--- src/rtl/multicycle_controller.sv ---
// Multicycle RISC-V style control FSM: sequences fetch/decode/execute/writeback,
// drives datapath selects, counts retired instructions and latches a sticky trap.
module multicycle_controller #(
  parameter int unsigned MEM_HANDSHAKE = 1,
  parameter int unsigned EN_JAL        = 1,
  parameter int unsigned EN_ITYPE      = 1,
  parameter int unsigned CNT_W         = 32
) (
  input  logic             clk,
  input  logic             reset,
  input  logic [6:0]       op,
  input  logic             zero,
  input  logic             mem_ready,
  output logic             PCWrite,
  output logic             AdrSrc,
  output logic             MemWrite,
  output logic             IRWrite,
  output logic [1:0]       ResultSrc,
  output logic [1:0]       ALUSrcA,
  output logic [1:0]       ALUSrcB,
  output logic [1:0]       ALUOp,
  output logic [1:0]       ImmSrc,
  output logic             RegWrite,
  output logic             retire,
  output logic [CNT_W-1:0] instret,
  output logic             illegal,
  output logic [3:0]       state
);

  localparam logic [6:0] OpLoad   = 7'b0000011;
  localparam logic [6:0] OpStore  = 7'b0100011;
  localparam logic [6:0] OpRtype  = 7'b0110011;
  localparam logic [6:0] OpItype  = 7'b0010011;
  localparam logic [6:0] OpBranch = 7'b1100011;
  localparam logic [6:0] OpJal    = 7'b1101111;

  typedef enum logic [3:0] {
    StFetch    = 4'd0,
    StDecode   = 4'd1,
    StMemAdr   = 4'd2,
    StMemRead  = 4'd3,
    StMemWb    = 4'd4,
    StMemWrite = 4'd5,
    StExecR    = 4'd6,
    StExecI    = 4'd7,
    StAluWb    = 4'd8,
    StBeq      = 4'd9,
    StJal      = 4'd10,
    StTrap     = 4'd11
  } state_e;

  state_e           state_q, state_d;
  logic [CNT_W-1:0] instret_q;
  logic             illegal_q;
  logic             rdy;

  // Without the handshake, memory is assumed to complete in one cycle.
  assign rdy = mem_ready | (MEM_HANDSHAKE == 0);

  // Next-state decode and retire strobe (retire marks the return to fetch).
  always_comb begin
    state_d = state_q;
    retire  = 1'b0;
    case (state_q)
      StFetch:  if (rdy) state_d = StDecode;
      StDecode: begin
        case (op)
          OpLoad, OpStore: state_d = StMemAdr;
          OpRtype:         state_d = StExecR;
          OpItype:         state_d = (EN_ITYPE != 0) ? StExecI : StTrap;
          OpBranch:        state_d = StBeq;
          OpJal:           state_d = (EN_JAL != 0) ? StJal : StTrap;
          default:         state_d = StTrap;
        endcase
      end
      StMemAdr:  state_d = (op == OpLoad) ? StMemRead : StMemWrite;
      StMemRead: if (rdy) state_d = StMemWb;
      StMemWb: begin
        state_d = StFetch;
        retire  = 1'b1;
      end
      StMemWrite: begin
        if (rdy) begin
          state_d = StFetch;
          retire  = 1'b1;
        end
      end
      StExecR, StExecI, StJal: state_d = StAluWb;
      StAluWb, StBeq: begin
        state_d = StFetch;
        retire  = 1'b1;
      end
      StTrap:  state_d = StTrap;
      default: state_d = StTrap;
    endcase
  end

  // State, retired-instruction counter and sticky trap flag.
  always_ff @(posedge clk or posedge reset) begin
    if (reset) begin
      state_q   <= StFetch;
      instret_q <= '0;
      illegal_q <= 1'b0;
    end else begin
      state_q <= state_d;
      if (retire) instret_q <= instret_q + CNT_W'(1);
      if (state_d == StTrap) illegal_q <= 1'b1;
    end
  end

  // Per-state datapath controls; fetch gates its enables on rdy so a stall
  // never produces a spurious PC/IR write.
  always_comb begin
    PCWrite   = 1'b0;
    AdrSrc    = 1'b0;
    MemWrite  = 1'b0;
    IRWrite   = 1'b0;
    ResultSrc = 2'b00;
    ALUSrcA   = 2'b00;
    ALUSrcB   = 2'b00;
    ALUOp     = 2'b00;
    RegWrite  = 1'b0;
    case (state_q)
      StFetch: begin
        IRWrite   = rdy;
        PCWrite   = rdy;
        ALUSrcB   = 2'b10;
        ResultSrc = 2'b10;
      end
      StDecode: begin
        ALUSrcA = 2'b01;
        ALUSrcB = 2'b01;
      end
      StMemAdr: begin
        ALUSrcA = 2'b10;
        ALUSrcB = 2'b01;
      end
      StMemRead: AdrSrc = 1'b1;
      StMemWb: begin
        ResultSrc = 2'b01;
        RegWrite  = 1'b1;
      end
      StMemWrite: begin
        AdrSrc   = 1'b1;
        MemWrite = 1'b1;
      end
      StExecR: begin
        ALUSrcA = 2'b10;
        ALUOp   = 2'b10;
      end
      StExecI: begin
        ALUSrcA = 2'b10;
        ALUSrcB = 2'b01;
        ALUOp   = 2'b10;
      end
      StAluWb: RegWrite = 1'b1;
      StBeq: begin
        ALUSrcA = 2'b10;
        ALUOp   = 2'b01;
        PCWrite = zero;
      end
      StJal: begin
        ALUSrcA = 2'b01;
        ALUSrcB = 2'b10;
        PCWrite = 1'b1;
      end
      default: ;
    endcase
  end

  // Immediate format follows the opcode in every state.
  always_comb begin
    case (op)
      OpStore:  ImmSrc = 2'b01;
      OpBranch: ImmSrc = 2'b10;
      OpJal:    ImmSrc = 2'b11;
      default:  ImmSrc = 2'b00;
    endcase
  end

  assign instret = instret_q;
  assign illegal = illegal_q;
  assign state   = state_q;

endmodule

--- config.mk ---
export PLATFORM = asap7
export DESIGN_NAME = multicycle_controller
export DESIGN_NICKNAME = d
export VERILOG_FILES = /design/src/rtl/multicycle_controller.sv
export SDC_FILE = /design/constraint.sdc
export NUM_CORES = 1
export LEC_CHECK = 0
export ABC_AREA = 1
export BUFFER_PORTS_ARGS = -buffer_cell BUFx4_ASAP7_75t_R
export CELL_PAD_IN_SITES_DETAIL_PLACEMENT = 1
export CELL_PAD_IN_SITES_GLOBAL_PLACEMENT = 2
export CORE_AREA = 1 1 10.2 12.7
export CORNER = BC
export DETAILED_ROUTE_END_ITERATION = 16
export DIE_AREA = 0 0 11.2 13.7
export PLACE_DENSITY_LB_ADDON = 0.25
export SLEW_MARGIN = 30
export SYNTH_ARGS = -nofsm -noshare
export SYNTH_HDL_FRONTEND = slang
export SYNTH_SLANG_ARGS = --single-unit
export TNS_END_PERCENT = 1
--- constraint.sdc ---
# times in ps, capacitances in fF
create_clock -name clk -period 250 [get_ports clk]
set_input_delay 50 -clock clk [delete_from_list [all_inputs] [get_ports clk]]
set_output_delay 50 -clock clk [all_outputs]
set_load 1 [all_outputs]
======== Word level (Yosys, flattened, before mapping) ========
Index checks and enable logic that the tools add are counted.
storage, ports and cells
  flip-flop bits (word level) ............. 37
  input port bits ......................... 11
  output and inout bits ................... 53
cells by class
  add/subtract/negate cells ............... 1
  eq/ne operators ......................... 17
  mux-type cells .......................... 18
  reduce and logical (&&, ||, !) cells .... 11
operator list
  cell                                           number
  adder 32 x 1 -> 32 bit, second input constant  1
  one-hot mux 4 bit (7 select lines)             1
  one-hot mux 4 bit (5 select lines)             1
  == test 4 x 3 -> 1 bit, second input constant  4
  == test 4 bit, second input constant           4
  one-hot mux 2 bit (2 select lines)             4
  == test 7 x 6 -> 1 bit, second input constant  2
  == test 7 bit, second input constant           2
  two-way mux 4 bit                              3
  OR reduction 2 bit                             6
  OR reduction 3 bit                             3
  == test 4 x 2 -> 1 bit, second input constant  2
  == test 7 x 2 -> 1 bit, second input constant  1
  == test 7 x 5 -> 1 bit, second input constant  1
  one-hot mux 2 bit (3 select lines)             1
  two-way mux 1 bit                              5
  == test 4 x 1 -> 1 bit, second input constant  1
  logical NOT 4 bit                              1
  OR reduction 4 bit                             1
  two-way mux 3 bit                              1
  one-hot mux 1 bit (3 select lines)             1
  one-hot mux 1 bit (2 select lines)             1

======== Depth between registers and ports, before layout ========
Gate-level depths: netlist of run 1.
  depth after elaboration ................. 5
  mapped depth ............................ 11
  depth with buffers taken out ............ 10

======== Worst setup path after synthesis of run 1 ========
No wires, ideal clock.
  path type ............................... register to register
  from .................................... reg state_q[3] (netlist: state[3])
  to ...................................... reg instret_q[26] (netlist: instret[26])
  setup time .............................. 14.7 ps
  arrival ................................. 199.4 ps
  required time ........................... 235.3 ps
  path slack .............................. 35.9 ps
  stages on the path, launching flop included .. 11
  buffers on the path ..................... 1
  clock period less this slack ............ 214.1 ps
  cell sequence ........................... DFFASRHQNx1 INVx5 NOR2x2 NAND2x2 INVx4 AOI21x1 NAND2x1 BUFx6f NAND3x2 NOR2x1 XOR2x2
on the way
  word-level cells in the longest chain between the ends .. 3
  elaborated cells on any way between the ends .. 6
ends and longest elaborated chain
  item                                                     RTL line  text
  start, declared                                          52        state_e state_q, state_d;
  start signal, assigned                                   101       state_q <= StFetch;
  start signal, assigned                                   105       state_q <= state_d;
  == test 4 bit or == test 4 x 3 -> 1 bit (tied branches)  64        case (state_q)
  OR reduction 3 bit (no line)                             --
  one-hot mux 1 bit (2 select lines) *                     64
  end signal, assigned                                     106       if (retire) instret_q <= instret_q + CNT_W'(1);
  end, declared                                            53        logic [CNT_W-1:0] instret_q;
Mark *: on every way between the ends. The rest lies on a longest branch, timed or not.
A chain may end at the register's enable or synchronous reset.

======== Final worst setup path of run 1 ========
  from .................................... reg state_q[2] (netlist: state[2])
  to ...................................... out ALUSrcB[0]
on the way
  word-level cells in the longest chain between the ends .. 3
  elaborated cells on any way between the ends .. 8
ends and longest elaborated chain
  item                                                                RTL line  text
  == test 4 x 3 -> 1 bit, or another cell as far along                123       case (state_q)
  OR reduction 3 bit (no line) or OR reduction 2 bit (tied branches)  --
  one-hot mux 2 bit (2 select lines) *                                123
  end, declared                                                       20        output logic [1:0] ALUSrcB,
Marks and branches as above.

==> flow_summary.toml, run 1 <==
[global_routing]
grt_start_max_net_pins = 38
grt_pass1_wl_mm = 1.245
grt-ovfl-total = 0
grt_pass1_vias = 2676
grt_usage_pct = 6.372

[timing]
hold_viol = 0
rsz0062_at_grt = "false"
drv_slew = 0
fin_worst_skew_ps = 2.209
clock.fmax_ghz = 4.140
setup_viol = 0
fin_crit_ps = 241.5
fin_crit_sh_pct = 96.61
tightest_slew_ps = 89.47
whs_ps = 37.87
relSlewSlack_pct = 72.04
finalSetupTns_ps = 0

[detailed_routing]
wl_m2_um = 243
ant_nets = 0
routed_wl_um = 766
drc_errors = 0
m4_length_um = 55
routed_via_density = 5.371
first_iter_violations = 44
wl_per_cell_um = 1.596
num_vias = 2578
m3WireLength_um = 434
first_pass_iters = 3

[place]
gp_congestion = 0.5373
hpwlAfterDp_um = 633.5
portBuffers = 63
place_area_um2 = 47.98
dp.cells = 464

[clock_tree]
htreeDepth = 2
clockRootBuffer = "BUFx4"
path_clk_slew_ps = 17
hold_buffers = 0
cts_made_buffers = 5
cts_tree = "done"
clock_path_buffers = 2
clk_latency_ps = 42
clkSinkCount = 37

[worst_setup_path]
cp.arrival_ps = 192
reg2reg_depth = 10
critPathKind = "register to primary output"
crit_start = "state[2]$_DFF_PP0_"
endpoint_kind = "primary output"
worstReg2RegEnd = "instret[17]$_DFFE_PP0P_"
cp.required_ps = 200
critPathLaunchType = "register"
crit_path_max_fanout = 5
r2r_start = "state[1]$_DFF_PP0_"
endpoint = "ALUSrcB[0]"
rrSetupSlack_ps = 16

[final_layout]
final_cell_count_no_fill = 480
drive_gt1_share_pct = 37.06
antenna_cells = 0
final_area_um2 = 50.02
fin_nets = 404
final_util_pct = 47.21
nFillCells = 725
area_delta_synth_final_pct = 34.97

[logic_synthesis]
synth.avg_cell_area_um2 = 0.1358
yosys_warnings = 1
ys_types = 31
postSynthCellCount = 273
ys_ff_latch = 37
ys_seq_area_share_pct = 37.84
netlist_area_um2 = 37.06

[power]
power_density_nw_per_um2 = 6652
peakVddDrop_mv = 2.940
power_leakage_nw = 32.93

[floorplan]
io_pins = 64
rows = 43
start_util_pct = 34.98
die_height_um = 13.70
core_region_area_um2 = 106.0
die_w_um = 11.20
die-area_um2 = 153.4

[run]
cap_violations = 0

[status]
status = "finished clean"

[min_path]
hold_class = "input port to async pin"
## metrics by stage
step                      total power [mW]  setup slack [ps]
final                               0.3327             8.471
after global routing                0.3451             1.073
after CTS                           0.3374            -2.310
after detailed placement            0.1797             11.30
after global placement              0.1796             16.60
after floorplan                     0.1706             35.92
## sequential cells by signal, indices dropped and copies added, names as in the netlist
signal   count
instret     32
state        4
illegal      1
## critical path: stages (launching register included)
cell and delay (ps):
DFFASRHQNx1 52, BUFx6f 19, AND2x4 17, NAND2x1 10
INVx1 11, NOR2x1 11, OAI21x1 9, BUFx4 19
## where the power goes
part / total (mW) / leakage, nW / switching [mW] / internal (mW)
clock network: 0.158 / 0.707 / 0.0786 / 0.0789
logic: 0.0215 / 28.0 / 0.0147 / 0.00683
registers: 0.154 / 4.23 / 0 / 0.154
## repair_timing
action                                 in CTS  in global routing
pin swaps                                   3                  4
resized for setup                           4                  4
setup endpoints to repair                   5                  3
endpoints found under the hold margin       0                  0
setup buffers                               7                  2
## cells in the final DEF (no fill, tap or decap), drive strengths merged, types with 2 or more instances in the layout
cell type and n:
OR4 4, DFFASRHQN 37, AND3 18, AOI21 5, TIEHI 37, AO221 2
OAI21 8, NAND3 6, AO21 8, XOR2 27, AND4 2, NOR3 5
INV 58, AND2 9, BUF 85, NOR2 44, OA21 2, NAND2 34
## Yosys cell counts (all sizes together)
cell type / instances / area share [%]
AND4: 2 / 0.55
NOR3: 5 / 2.2
NOR2: 44 / 11
NAND2: 34 / 9.1
AOI21: 5 / 1.6
DFFASRHQN: 37 / 38
OR2: 1 / 0.24
BUF: 2 / 1.1
AND3: 18 / 4.2
AO221: 2 / 0.79
AO21: 8 / 1.9
XOR2: 27 / 12
OR3: 1 / 0.24
TIEHI: 1 / 0.12
OR4: 4 / 1.1
NAND3: 6 / 3.0
INV: 56 / 7.1
OAI21: 8 / 2.5
AOI22: 1 / 0.39
AND2: 9 / 2.4
OA21: 2 / 0.55
## worst min path at each step
stage / from / endpoint / cells past startpoint
floorplan: illegal$_DFFE_PP0P_ / illegal$_DFFE_PP0P_ / 1
global placement: illegal$_DFFE_PP0P_ / illegal$_DFFE_PP0P_ / 1
detailed placement: illegal$_DFFE_PP0P_ / illegal$_DFFE_PP0P_ / 1
CTS: illegal$_DFFE_PP0P_ / illegal$_DFFE_PP0P_ / 1
global route: reset / instret[5]$_DFFE_PP0P_ / 3
finish: reset / instret[31]$_DFFE_PP0P_ / 3
## logic make-up (layout without fill, tap and decap cells)
group | after synthesis | after routing | synth area share (%)
buf+inv | 58 | 143 | 8.183
simple gates | 124 | 124 | 34.34
xor+xnor | 27 | 27 | 11.80
flops | 37 | 37 | 37.84
compound gates | 26 | 26 | 7.710
other cells | 1 | 37 | 0.1180
## metal layers
metal,vias to the layer above,GRT usage [%],share of wire [%]
M1,1031,-,-
M2,1406,11.10,32
M3,97,14.50,57
M4,44,2.496,7.2
M5,0,2.639,4.3
M6,0,0,0
M7,-,0,0
## cell type report
| cell class | count | area (um2) | share of cell area (%) |
|---|---|---|---|
| clock buffer | 6 | 0.7436 | 1.486 |
| clock inverter | 2 | 0.1458 | 0.2915 |
| inverter | 56 | 2.654 | 5.305 |
| multi-input combinational | 177 | 20.25 | 40.48 |
| sequential | 37 | 14.03 | 28.04 |
| tap | 86 | 2.508 | 5.013 |
| tie | 37 | 1.618 | 3.235 |
| timing repair buffer | 79 | 8.077 | 16.15 |
No activity file was read; power rests on OpenSTA's default activity.
==> inputs of run 2 (changes only) <==
--- a/config.mk
+++ b/config.mk
@@ -9,10 +9,10 @@
 export BUFFER_PORTS_ARGS = -buffer_cell BUFx4_ASAP7_75t_R
 export CELL_PAD_IN_SITES_DETAIL_PLACEMENT = 1
 export CELL_PAD_IN_SITES_GLOBAL_PLACEMENT = 2
-export CORE_AREA = 1 1 10.2 12.7
+export CORE_AREA = 1 1 11.8 11
 export CORNER = BC
 export DETAILED_ROUTE_END_ITERATION = 16
-export DIE_AREA = 0 0 11.2 13.7
+export DIE_AREA = 0 0 12.8 12
 export PLACE_DENSITY_LB_ADDON = 0.25
 export SLEW_MARGIN = 30
 export SYNTH_ARGS = -nofsm -noshare
==> run 2 against run 1 <==
Count of clock-buffer cells in the layout rose by 1; sequential share of layout area rose by 0.41 points; register-to-register slack improved by 4 ps; worst hold slack got worse by 0.58 ps; highest routed layer unchanged.
==> flow_summary.toml, run 2 (synthesis gave the netlist of run 1 again) <==
[status]
status = "finished clean"

[detailed_routing]
wl_per_cell_um = 1.589
routed_wl_um = 739
drc_errors = 0
wl_m2_um = 306
ant_nets = 0
first_iter_violations = 21
m3WireLength_um = 351
m4_length_um = 56
num_vias = 2612
routed_via_density = 5.617
first_pass_iters = 2

[clock_tree]
path_clk_slew_ps = 16
hold_buffers = 0
htreeDepth = 2
clock_path_buffers = 2
clk_latency_ps = 42
cts_made_buffers = 5
clkSinkCount = 37
clockRootBuffer = "BUFx4"
cts_tree = "done"

[power]
power_uw = 324.9
power_density_nw_per_um2 = 6589
power_leakage_nw = 32.56
peakVddDrop_mv = 3.112

[worst_setup_path]
cp.required_ps = 200
r2r_start = "state[2]$_DFF_PP0_"
cp.arrival_ps = 193
endpoint_kind = "primary output"
crit_path_max_fanout = 3
critPathKind = "register to primary output"
critPathLaunchType = "register"
reg2reg_depth = 10
crit_start = "state[1]$_DFF_PP0_"

[place]
gp_congestion = 0.5297
portBuffers = 63
place_area_um2 = 47.28
hpwlAfterDp_um = 603.1

[timing]
hold_viol = 0
setup_viol = 0
fin_worst_skew_ps = 3.875
rsz0062_at_grt = "false"
tightest_slew_ps = 93.54
drv_slew = 0
clock.fmax_ghz = 4.122
fin_crit_sh_pct = 97.04
relSlewSlack_pct = 70.77
fin_crit_ps = 242.6

[floorplan]
rows = 36
die_w_um = 12.80
start_util_pct = 35.48
die_height_um = 12
core_region_area_um2 = 104.5
die-area_um2 = 153.6
io_pins = 64

[final_layout]
area_delta_synth_final_pct = 33.05
final_area_um2 = 49.31
antenna_cells = 0
final_common_cell = "BUFx4"
layout_common_cells = "67 x BUFx4, 49 x INVx1, 37 x NOR2x1, 37 x DFFASRHQNx1, 37 x TIEHIx1"
final_util_pct = 47.21
drive_gt1_share_pct = 37.40
largest_register_ffs = 32
fin_nets = 403

[global_routing]
grt_usage_pct = 6.033
grt_pass1_wl_mm = 1.209
grt_pass1_vias = 2610
grt-ovfl-total = 0
grt_start_max_net_pins = 38

[run]
cap_violations = 0

[min_path]
hold_class = "input port to async pin"
==> run 2: final cells by class <==
class	instances	area (um2)
well taps	72	2.100
inverters	56	2.668
clock inverters	1	0.07290
multi-input cells	177	20.19
tie cells	37	1.618
flip-flops and latches	37	14.03
repair buffers	78	7.873
clock buffers	7	0.7582
fillers	720	55.14
==> run 2: power by group <==
group	internal, mW	switching [mW]
clock	0.0730	0.0767
combinational	0.00683	0.0146
sequential	0.154	0
==> run 2: final timing paths <==
check / slack [ps] / end
max: 7 / PCWrite
min: 37 / instret[28]$_DFFE_PP0P_
max reg2reg: 20 / instret[26]$_DFFE_PP0P_
min reg2reg: 38 / illegal$_DFFE_PP0P_
max in group asynchronous: 187 / instret[6]$_DFFE_PP0P_
min in group clk: 38 / illegal$_DFFE_PP0P_
==> run 2: timing repair <==
item | in CTS | in global routing
setup buffers | 4 | 6
endpoints found under the hold margin | 0 | 0
setup endpoints to repair | 3 | 4
resized for setup | 3 | 7
pin swaps | 1 | 4
==> run 2: critical path: stages (launching register included) <==
cell	delay, ps
DFFASRHQNx1	55
BUFx3	21
OR4x2	36
INVx2	8
AO221x1	14
BUFx4	18
==> run 2: layer usage <==
| metal | global-route usage [%] | vias up | part of all wire [%] |
|---|---|---|---|
| M7 | 0 | - | 0 |
| M6 | 0 | 0 | 0 |
| M5 | 1.525 | 0 | 3.2 |
| M4 | 2.377 | 44 | 7.6 |
| M3 | 11.64 | 110 | 47 |
| M2 | 14.01 | 1432 | 41 |
| M1 | - | 1026 | - |
==> run 2: through the flow <==
step	setup WS [ps]	hold WS (ps)	setup TNS, ps	std cells
global route	1.706	39.17	0	465
floorplan	35.92	35.87	0	309
finish	7.407	37.29	0	465
CTS	-5.624	37.88	-5.624	460
detailed placement	20.74	37.57	0	448
global placement	20.83	37.99	0	448
==> inputs of run 3 (changes only) <==
--- a/config.mk
+++ b/config.mk
@@ -9,10 +9,10 @@
 export BUFFER_PORTS_ARGS = -buffer_cell BUFx4_ASAP7_75t_R
 export CELL_PAD_IN_SITES_DETAIL_PLACEMENT = 1
 export CELL_PAD_IN_SITES_GLOBAL_PLACEMENT = 2
-export CORE_AREA = 1 1 11.8 11
+export CORE_AREA = 1 1 11.6 10.7
 export CORNER = BC
 export DETAILED_ROUTE_END_ITERATION = 16
-export DIE_AREA = 0 0 12.8 12
+export DIE_AREA = 0 0 12.6 11.7
 export PLACE_DENSITY_LB_ADDON = 0.25
 export SLEW_MARGIN = 30
 export SYNTH_ARGS = -nofsm -noshare
==> constraint.sdc (replaced) <==
# times in ps, capacitances in fF
create_clock -name clk -period 306 [get_ports clk]
set_input_delay 61.2 -clock clk [delete_from_list [all_inputs] [get_ports clk]]
set_output_delay 61.2 -clock clk [all_outputs]
set_load 1 [all_outputs]
==> run 3 against run 2 <==
Worst hold slack better by 0.081 ps; clock skew is 0.72 ps lower; power is 28% lower; core utilization is 0.57 points higher; routed wire length is 3.9% lower; sequential cell count stayed put; combinational power is 19% lower.
==> flow_summary.toml, run 3 (synthesis gave the netlist of run 1 again) <==
[timing]
fin_crit_ps = 280.2
hold_viol = 0
fin_worst_skew_ps = 3.160
rsz0062_at_grt = "false"
fin_crit_sh_pct = 91.58
finalSetupTns_ps = 0
drv_slew = 0
tightest_slew_ps = 107.7
relSlewSlack_pct = 66.35
clock.fmax_ghz = 3.568
setup_viol = 0

[power]
power_density_nw_per_um2 = 4950
swShare_pct = 29.89
pwr-share-comb_pct = 7.4
power.share.clock_pct = 39.5
power_switching_uw = 70.35
peakVddDrop_mv = 2.023
p_seq_share_pct = 53.1
p_int_uw = 165.0
power_leakage_nw = 30.15

[global_routing]
grt_usage_pct = 6.151
grt_pass1_vias = 2530
grt_pass1_wl_mm = 1.201
grt-ovfl-total = 0
grt_start_max_net_pins = 22

[min_path]
hold_class = "register to register"
holdPathStages = 1
hold_path_end = "illegal$_DFFE_PP0P_"
hp-start = "illegal$_DFFE_PP0P_"

[detailed_routing]
routed_wl_um = 710
drc_errors = 0
routed_via_density = 5.510
first_pass_iters = 3
first_iter_violations = 40
num_vias = 2485
m4_length_um = 64
wl_per_cell_um = 1.574
m3WireLength_um = 320
ant_nets = 0
highest_layer = "M5"
wl_m2_um = 294

[floorplan]
rows = 35
core_region_area_um2 = 99.51
die_height_um = 11.70
start_util_pct = 37.25
die_w_um = 12.60
io_pins = 64
die-area_um2 = 147.4

[worst_setup_path]
crit_buf_inv = 3
crit_family = "flip-flops"
reg2reg_depth = 10
critPathLaunchType = "register"
critPathKind = "register to primary output"
cp.arrival_ps = 219
critPathMaxStageDelay_ps = 64
crit_path_max_fanout = 8
cp.required_ps = 245
rrSetupSlack_ps = 55
worstReg2RegEnd = "instret[17]$_DFFE_PP0P_"
r2r_start = "state[3]$_DFF_PP0_"
crit_path_cell_trace = "INVx5 > NOR2x2 > NAND2x2 > INVx4 > AOI21x1 > NAND2x1 > BUFx4"
endpoint_kind = "primary output"
crit_slowest_cell = "DFFASRHQNx1"

[clock_tree]
htreeDepth = 2
clk_latency_ps = 38
cts_made_buffers = 5
clkSinkCount = 37
cts-resized-gates = 0
path_clk_slew_ps = 23
hold_buffers = 0
clockRootBuffer = "BUFx2"
clock_path_buffers = 2
post-cts-setup-buffers = 0
cts_tree = "done"

[final_layout]
final_common_cell = "BUFx4"
fin_nets = 391
final_util_pct = 47.78
antenna_cells = 0
layout_common_cells = "63 x BUFx4, 52 x INVx1, 38 x NOR2x1"
drive_gt1_share_pct = 33.86
area_delta_synth_final_pct = 28.29
largest_register_ffs = 32

[place]
hpwlAfterDp_um = 602.8
gp_congestion = 0.5276
portBuffers = 63

[status]
status = "finished clean"

[run]
cap_violations = 0
run 3: cell types whose count changed in the layout (fill, tap and decap cells not counted), moves of 2 or more:
| cell | previous run | this run |
|---|---|---|
| BUFx3 | 13 | 3 |
| BUFx2 | 1 | 8 |
| BUFx4 | 67 | 63 |
| INVx1 | 49 | 52 |
| INVx2 | 3 | 0 |
| BUFx6f | 2 | 0 |
run 3: worst max-delay path by stage:
| stage | start | endpoint | slack, ps | cells after the start |
|---|---|---|---|---|
| after global placement | op[2] | ImmSrc[0] | 47 | 8 |
| after floorplan | state[3]$_DFF_PP0_ | retire | 83 | 8 |
| after global routing | state[3]$_DFF_PP0_ | retire | 14 | 7 |
| final | state[3]$_DFF_PP0_ | retire | 26 | 7 |
| after CTS | state[3]$_DFF_PP0_ | retire | 25 | 7 |
| after detailed placement | op[2] | ImmSrc[0] | 45 | 8 |
run 3: area by class of cell:
class / count / area [um2]
inverters: 56 / 2.624
well taps: 70 / 2.041
flip-flops and latches: 37 / 14.03
repair buffers: 66 / 6.692
clock buffers: 8 / 0.5832
tie cells: 37 / 1.618
fillers: 715 / 51.96
multi-input cells: 177 / 19.96
run 3: power by group through the flow:
stage	clock network (mW)	logic [mW]	registers, mW
after detailed placement	0	0.0175	0.129
after global routing	0.0997	0.0188	0.125
after CTS	0.0953	0.0175	0.125
after global placement	0	0.0173	0.129
final	0.0929	0.0175	0.125
after floorplan	0	0.00993	0.129
run 3: worst reg2reg max path, stage by stage (launching register included):
cell         delay [ps]
DFFASRHQNx1          64
INVx5                13
NOR2x2               14
NAND2x2              20
INVx4                 7
AOI21x1              10
NAND2x1              23
INVx1                30
NOR2x2               21
NAND2x1              13
XOR2x2               25
run 3: metal layers:
layer / track usage [%] / vias to the layer above
M7: 0 / -
M6: 0 / 0
M5: 2.027 / 0
M4: 3.080 / 32
M3: 11.51 / 104
M2: 13.65 / 1345
M1: - / 1004
run 3: through the flow:
stage                     hold slack, ps  instance area [um2]  total power, mW  setup slack [ps]  cells
after floorplan                    35.87                38.64           0.1394             83.04    309
after global placement             37.61                46.96           0.1466             47.17    443
after detailed placement           37.71                46.96           0.1468             44.97    443
after CTS                          37.94                47.55           0.2378             24.62    451
after global routing               40.19                47.55           0.2435             13.57    451
final                              37.37                47.55           0.2354             25.77    451
